## config.mk

```make
export PLATFORM = asap7
export DESIGN_NAME = arb_mux_reg_flat
export DESIGN_NICKNAME = d
export VERILOG_FILES = /design/src/rtl/arb_mux_reg_if.sv /design/src/rtl/arb_mux_reg.sv /design/src/flat_wrapper.sv
export SDC_FILE = /design/constraint.sdc
export NUM_CORES = 1
export LEC_CHECK = 0
export ABC_AREA = 0
export BUFFER_PORTS_ARGS = -buffer_cell BUFx2_ASAP7_75t_R
export CORE_MARGIN = 1
export CORE_UTILIZATION = 45
export CORNER = BC
export CTS_CLUSTER_DIAMETER = 40
export CTS_CLUSTER_SIZE = 28
export DETAILED_ROUTE_END_ITERATION = 6
export PLACE_DENSITY = 0.71
export REMOVE_ABC_BUFFERS = 1
export SLEW_MARGIN = 40
export SYNTH_ARGS = -nofsm -noshare
export SYNTH_HDL_FRONTEND = slang
export SYNTH_SLANG_ARGS = --single-unit
```

## constraint.sdc

```tcl
# times in ps, capacitances in fF
create_clock -name clk -period 420 [get_ports clk]
set_clock_uncertainty 20 [all_clocks]
set_input_delay 42 -clock clk [delete_from_list [all_inputs] [get_ports clk]]
set_output_delay 42 -clock clk [all_outputs]
set_load 3 [all_outputs]
```

## src/rtl/arb_mux_reg_if.sv

```systemverilog
// rtl/arb_mux_reg_if.sv - stream bundle between N producers, the selector and one consumer
//
// Purpose: groups the per-channel input streams, the mode controls and the
// registered output stream of arb_mux_reg into one interface.
// Signals:
//   in_data   NUM_IN*DATA_WIDTH  channel i at [i*DATA_WIDTH +: DATA_WIDTH]
//   in_valid  NUM_IN             per-channel valid
//   in_ready  NUM_IN             per-channel ready (one-hot or zero)
//   rr_en     1                  0 = fixed select, 1 = round robin
//   sel       SEL_WIDTH          channel index for fixed select
//   out_data  DATA_WIDTH         registered output word
//   out_src   SEL_WIDTH          channel that supplied out_data
//   out_valid 1                  output register holds a word
//   out_ready 1                  consumer accepts the word
// Modports: master = environment side (producers/consumer), slave = selector.

interface arb_mux_reg_if #(
  parameter int DATA_WIDTH = 16,
  parameter int NUM_IN     = 5
) ();
  localparam int SEL_WIDTH = $clog2(NUM_IN);

  logic [NUM_IN*DATA_WIDTH-1:0] in_data;
  logic [NUM_IN-1:0]            in_valid;
  logic [NUM_IN-1:0]            in_ready;
  logic                         rr_en;
  logic [SEL_WIDTH-1:0]         sel;
  logic [DATA_WIDTH-1:0]        out_data;
  logic [SEL_WIDTH-1:0]         out_src;
  logic                         out_valid;
  logic                         out_ready;

  modport master (
    output in_data, in_valid, rr_en, sel, out_ready,
    input  in_ready, out_data, out_src, out_valid
  );

  modport slave (
    input  in_data, in_valid, rr_en, sel, out_ready,
    output in_ready, out_data, out_src, out_valid
  );
endinterface

```

## src/rtl/arb_mux_reg.sv

```systemverilog
// rtl/arb_mux_reg.sv - N-input registered selector, fixed select or round robin
//
// Purpose: picks one valid/ready input stream per cycle (explicit select or
// round-robin) and loads the chosen word into a single output register that
// holds under back-pressure and sustains one word per cycle.
// Ports:
//   clk      rising-edge clock
//   reset_n  asynchronous active-low reset
//   bus      arb_mux_reg_if.slave (in_data/in_valid/in_ready, rr_en, sel,
//            out_data/out_src/out_valid/out_ready)

module arb_mux_reg #(
  parameter int DATA_WIDTH = 16,
  parameter int NUM_IN     = 5,
  localparam int SEL_WIDTH = $clog2(NUM_IN)
) (
  input  logic          clk,
  input  logic          reset_n,
  arb_mux_reg_if.slave  bus
);

  logic [DATA_WIDTH-1:0] words [NUM_IN];
  logic [SEL_WIDTH-1:0]  ptr;
  logic [SEL_WIDTH-1:0]  grant;
  logic [SEL_WIDTH-1:0]  ptr_next;
  logic                  grant_vld;
  logic                  load_en;
  logic                  in_xfer;
  logic                  out_xfer;
  logic [DATA_WIDTH-1:0] data_q;
  logic [SEL_WIDTH-1:0]  src_q;
  logic                  valid_q;

  for (genvar i = 0; i < NUM_IN; i++) begin : g_unpack
    assign words[i] = bus.in_data[i*DATA_WIDTH +: DATA_WIDTH];
  end

  assign load_en  = !valid_q || bus.out_ready;
  assign out_xfer = valid_q && bus.out_ready;

  // Grant decision. In fixed mode the grant does not depend on in_valid, so
  // in_ready[sel] follows load_en alone. In round-robin mode the search
  // starts at ptr and wraps; sum needs one extra bit to hold ptr+k before
  // the modulo reduction.
  always_comb begin
    logic [SEL_WIDTH:0]   sum;
    logic [SEL_WIDTH-1:0] idx;
    grant     = '0;
    grant_vld = 1'b0;
    sum       = '0;
    idx       = '0;
    if (!bus.rr_en) begin
      if (int'(bus.sel) < NUM_IN) begin
        grant     = bus.sel;
        grant_vld = 1'b1;
      end
    end else begin
      for (int k = 0; k < NUM_IN; k++) begin
        sum = {1'b0, ptr} + (SEL_WIDTH+1)'(k);
        if (sum >= (SEL_WIDTH+1)'(NUM_IN)) begin
          sum = sum - (SEL_WIDTH+1)'(NUM_IN);
        end
        idx = sum[SEL_WIDTH-1:0];
        if (!grant_vld && bus.in_valid[idx]) begin
          grant     = idx;
          grant_vld = 1'b1;
        end
      end
    end
  end

  // reset_n gates ready so no producer sees a handshake while held in reset.
  always_comb begin
    bus.in_ready = '0;
    if (grant_vld && load_en && reset_n) begin
      bus.in_ready[grant] = 1'b1;
    end
  end

  assign in_xfer  = grant_vld && load_en && bus.in_valid[grant];
  assign ptr_next = (grant == SEL_WIDTH'(NUM_IN - 1)) ? '0 : grant + 1'b1;

  always_ff @(posedge clk or negedge reset_n) begin
    if (!reset_n) begin
      data_q  <= '0;
      src_q   <= '0;
      valid_q <= 1'b0;
      ptr     <= '0;
    end else begin
      if (in_xfer) begin
        data_q  <= words[grant];
        src_q   <= grant;
        valid_q <= 1'b1;
        if (bus.rr_en) begin
          ptr <= ptr_next;
        end
      end else if (out_xfer) begin
        valid_q <= 1'b0;
      end
    end
  end

  assign bus.out_data  = data_q;
  assign bus.out_src   = src_q;
  assign bus.out_valid = valid_q;

endmodule

```

## src/flat_wrapper.sv

```systemverilog
// flat-port wrapper written by rule: the top's interface ports become plain ports
module arb_mux_reg_flat 
#(
  parameter int DATA_WIDTH = 16,
  parameter int NUM_IN     = 5,
  localparam int SEL_WIDTH = $clog2(NUM_IN)
)
  (clk, reset_n, bus_in_data, bus_in_valid, bus_rr_en, bus_sel, bus_out_ready, bus_in_ready, bus_out_data, bus_out_src, bus_out_valid);
  arb_mux_reg_if #(.DATA_WIDTH(DATA_WIDTH), .NUM_IN(NUM_IN)) bus_i ();
  input  logic clk;
  input  logic reset_n;
  input wire logic [$bits(bus_i.in_data)-1:0] bus_in_data;
  input wire logic [$bits(bus_i.in_valid)-1:0] bus_in_valid;
  input wire logic [$bits(bus_i.rr_en)-1:0] bus_rr_en;
  input wire logic [$bits(bus_i.sel)-1:0] bus_sel;
  input wire logic [$bits(bus_i.out_ready)-1:0] bus_out_ready;
  output wire logic [$bits(bus_i.in_ready)-1:0] bus_in_ready;
  output wire logic [$bits(bus_i.out_data)-1:0] bus_out_data;
  output wire logic [$bits(bus_i.out_src)-1:0] bus_out_src;
  output wire logic [$bits(bus_i.out_valid)-1:0] bus_out_valid;
  assign bus_i.in_data = bus_in_data;
  assign bus_i.in_valid = bus_in_valid;
  assign bus_i.rr_en = bus_rr_en;
  assign bus_i.sel = bus_sel;
  assign bus_i.out_ready = bus_out_ready;
  assign bus_in_ready = bus_i.in_ready;
  assign bus_out_data = bus_i.out_data;
  assign bus_out_src = bus_i.out_src;
  assign bus_out_valid = bus_i.out_valid;
  arb_mux_reg #(.DATA_WIDTH(DATA_WIDTH), .NUM_IN(NUM_IN)) u_core (.clk(clk), .reset_n(reset_n), .bus(bus_i));
endmodule
```

==> summary.txt <==
Layout
  • Commonest cells after routing, fill and taps aside: 122 x BUFx2, 60 x INVx1, 36 x AND4x1, 31 x OA21x2, 29 x BUFx3
  • Fill cells: approximately 560
  • Multi-input logic area: 29.3 µm²
  • Total Nets Final: approximately 630
  • Register area: just under 9 µm²
  • Antenna cell count: 0
  • Area growth syn-to-layout: 27.8%
  • Design area: 56.3 µm²
  • Commonest non-fill, non-tap cell in the layout: BUFx2
  • Proportion of layout cells with a drive suffix above 1: 0.471
  • Final Core Density: 0.589

Global routing
  • Vias in the first global route: 3994
  • Tot GR Track Use: 0.106
  • Largest net degree at the start of global routing: 25
  • First-pass GRT wire length: about 1.9 mm
  • Gr ovfl total: 0

Setup path
  • Crit path required time: 358 ps
  • Reg2reg setup slack: 10 ps
  • Worst Setup SP: u_core.ptr[2]$_DFFE_PN0P_
  • Crit Path Category: reg -> out
  • CP Max Fanout: 6
  • Worst setup EP type: output pin
  • Arrival time worst endpoint: about 350 ps
  • Crit start category: register
  • Reg-to-reg startpoint: u_core.ptr[2]$_DFFE_PN0P_
  • Cell count of the worst reg-to-reg path: 14
  • Worst reg2reg path endpoint: u_core.bus.out_data[6]$_DFFE_PN0P_

Synth
  • Synth Area per Inst: roughly 0.11 µm²
  • Synth Cell Area: between 40 and 50 µm²
  • Synth area leader: DFFASRHQNx1
  • Top post-synthesis cells by area: DFFASRHQNx1 20%, AND4x1 8.3%, OA21x2 7.2%, INVx1 6.2%, AOI21x1 5.8%
  • Synth top area share: 0.198
  • Syn. warnings: 1
  • Yosys reg bits: 23
  • Register area share after synthesis: 0.198
  • Synth unique cells: 41
  • Gate Count Post-Synth: approximately 400

Clocking
  • CTS Buf Count: 3
  • Clock sink count: 23
  • Clock latency on the worst-skew pair: roughly 37 ps
  • CTS root buf: BUFx2
  • CTS tree: built
  • Clk buf depth: 2
  • Clock slew at reported path FFs: a little over 30 ps
  • H-Tree Depth: 1

Power
  • Static Leak: about 33 nW
  • PnR Total Power: approximately 1.3 mW
  • Peak VDD IR: around 6.5 mV
  • Pwr per Cell Area: ~24000 nW/µm²

Routing
  • Pre-antenna DRT Iters: 4
  • Top sig layer: M5
  • WL M4: 180 µm
  • Routed vias/inst: between 7 and 8
  • Detail Route Antenna Nets: 0
  • DRC errors left: 0
  • Initial DRC Count: 80
  • M3 routed wirelength: 620 µm
  • M2 Wirelength: between 400 and 500 µm
  • Routed wire per std cell: 2.10 µm
  • Vias: between 4000 and 5000
  • Drt total wl: 1.28 mm

Outcome
  • Status: completed

STA
  • F_max: ~2400 MHz
  • Slew at the pin closest to its max-slew limit: 103 ps
  • Tcrit/Tclk final: 0.977
  • Max Transition Viols Final: 0
  • Worst slew margin: 0.677
  • Final setup margin: 9.62 ps
  • Final hold viol count: 0
  • Final setup viols: 0
  • Min Hold Slack: 1.53 ps
  • Post-layout min period: 410 ps

Hold path
  • Worst hold stages: 3
  • Hold Path Class: in -> reg
  • Hold_sp: bus_out_ready
  • Hold endpoint: u_core.bus.out_valid$_DFFE_PN0P_

Die
  • Core Area: approximately 96 µm²
  • Top Ports: 117
  • DIE HEIGHT: between 10 and 15 µm
  • Initial Utilization: 0.461
  • Core Rows: 36
  • Die Wd: 11.9 µm
  • DIE AREA: about 140 µm²

Placement
  • Gp weighted congestion: ~0.56
  • Placed cell areas: about 54 µm²
  • Pre-CTS setup slack: ~2.8 ps
  • IO Port Bufs: about 120
  • DP HPWL: approximately 990 µm

Flow run
  • Maximum capacitance violations: 0
final cells by class:
| class | instances | area share |
|---|---|---|
| Multi-Input combinational cell | 272 | 0.521 |
| Timing Repair Buffer | 153 | 0.213 |
| Sequential cell | 23 | 0.155 |
| Inverter | 64 | 0.0510 |
| Tap cell | 72 | 0.0373 |
| Tie cell | 23 | 0.0179 |
| Clock buffer | 4 | 0.00518 |
worst max path at each step:
| stage | endpoint | slack, ps | cells past startpoint |
|---|---|---|---|
| global placement | u_core.bus.out_data[14]$_DFFE_PN0P_ | 11 | 13 |
| CTS | bus_in_ready[0] | -5 | 13 |
| detailed placement | u_core.bus.out_data[14]$_DFFE_PN0P_ | 3 | 13 |
| global route | bus_in_ready[0] | -0.1 | 13 |
| finish | bus_in_ready[0] | 10 | 13 |
| floorplan | u_core.bus.out_src[1]$_DFFE_PN0P_ | -137 | 11 |
cells in the mapped netlist:
cell and count:
AO221x2 1, XNOR2x2 4, BUFx3 9, AND2x4 1
AND2x2 18, AO221x1 1, AO22x1 1, MAJx2 1
AO32x1 21, AND4x1 36, AOI221x1 1, NAND3x2 1
OA211x2 21, OAI21x1 10, AOI22x1 2, OA31x2 2
BUFx6f 7, AND5x1 1, OR4x1 4, AO22x2 1
AO21x2 1, OR3x1 12, NAND2x2 1, NAND3x1 2
AND3x1 7, AND5x2 1, BUFx2 16, OA21x2 31
DFFASRHQNx1 23, INVx2 2, BUFx4f 3, AOI21x1 22
OR2x2 5, NOR3x2 1, NOR2x1 21, TIEHIx1 1
AO21x1 13, INVx1 62, NAND2x1 26, NOR3x1 1
OAI22x1 1
sequential cells by signal, indices dropped and copies added, names as in the netlist:
register,cells
u_core.ptr,3
u_core.bus.out_src,3
u_core.bus.out_valid,1
u_core.bus.out_data,16
per-layer routing:
metal / global-route usage / vias up
M1: - / 1663
M2: 0.237 / 2260
M3: 0.222 / 343
M4: 0.0266 / 61
M5: 0.0285 / 0
M6: 0 / 0
M7: 0 / -
through the flow:
step                std cells  setup TNS, ps
finish                    611              0
global route              611         -0.115
CTS                       601          -4.81
detailed placement        591              0
global placement          591              0
floorplan                 382          -2556
timing repair:
| action | in CTS | in global routing |
|---|---|---|
| pin swaps | 0 | 5 |
| resized for setup | 4 | 13 |
| endpoints found under the setup margin | 10 | 21 |
| hold endpoints to repair | 23 | 0 |
| gates cloned | 0 | 1 |
| hold buffers | 1 | 0 |
| setup buffers | 5 | 9 |
cells by family after synthesis:
| group | after synthesis | share of synthesized area |
|---|---|---|
| DFF | 23 | 0.198 |
| other | 1 | 0.000994 |
| AOI/OAI and AO/OA | 129 | 0.334 |
| xor gates and xnor gates | 4 | 0.0146 |
| and+or+nand+nor | 138 | 0.310 |
| adders and majority gates | 1 | 0.00298 |
| buffers and inverters | 99 | 0.140 |
where the power goes:
group	internal (mW)	switching, mW
clock	0.0128	0.0269
combinational	0.527	0.596
sequential	0.152	0.0303
critical path, stage by stage, from the launching register on:
cell,delay (ps)
DFFASRHQNx1,62
BUFx6f,23
AND2x4,14
AO21x2,22
AO221x2,30
OA31x2,27
AO21x1,18
OA211x2,24
AOI22x1,17
BUFx6f,18
NAND2x2,9
INVx2,8
AND3x1,18
BUFx2,17
(Power assumes the default switching activity.)
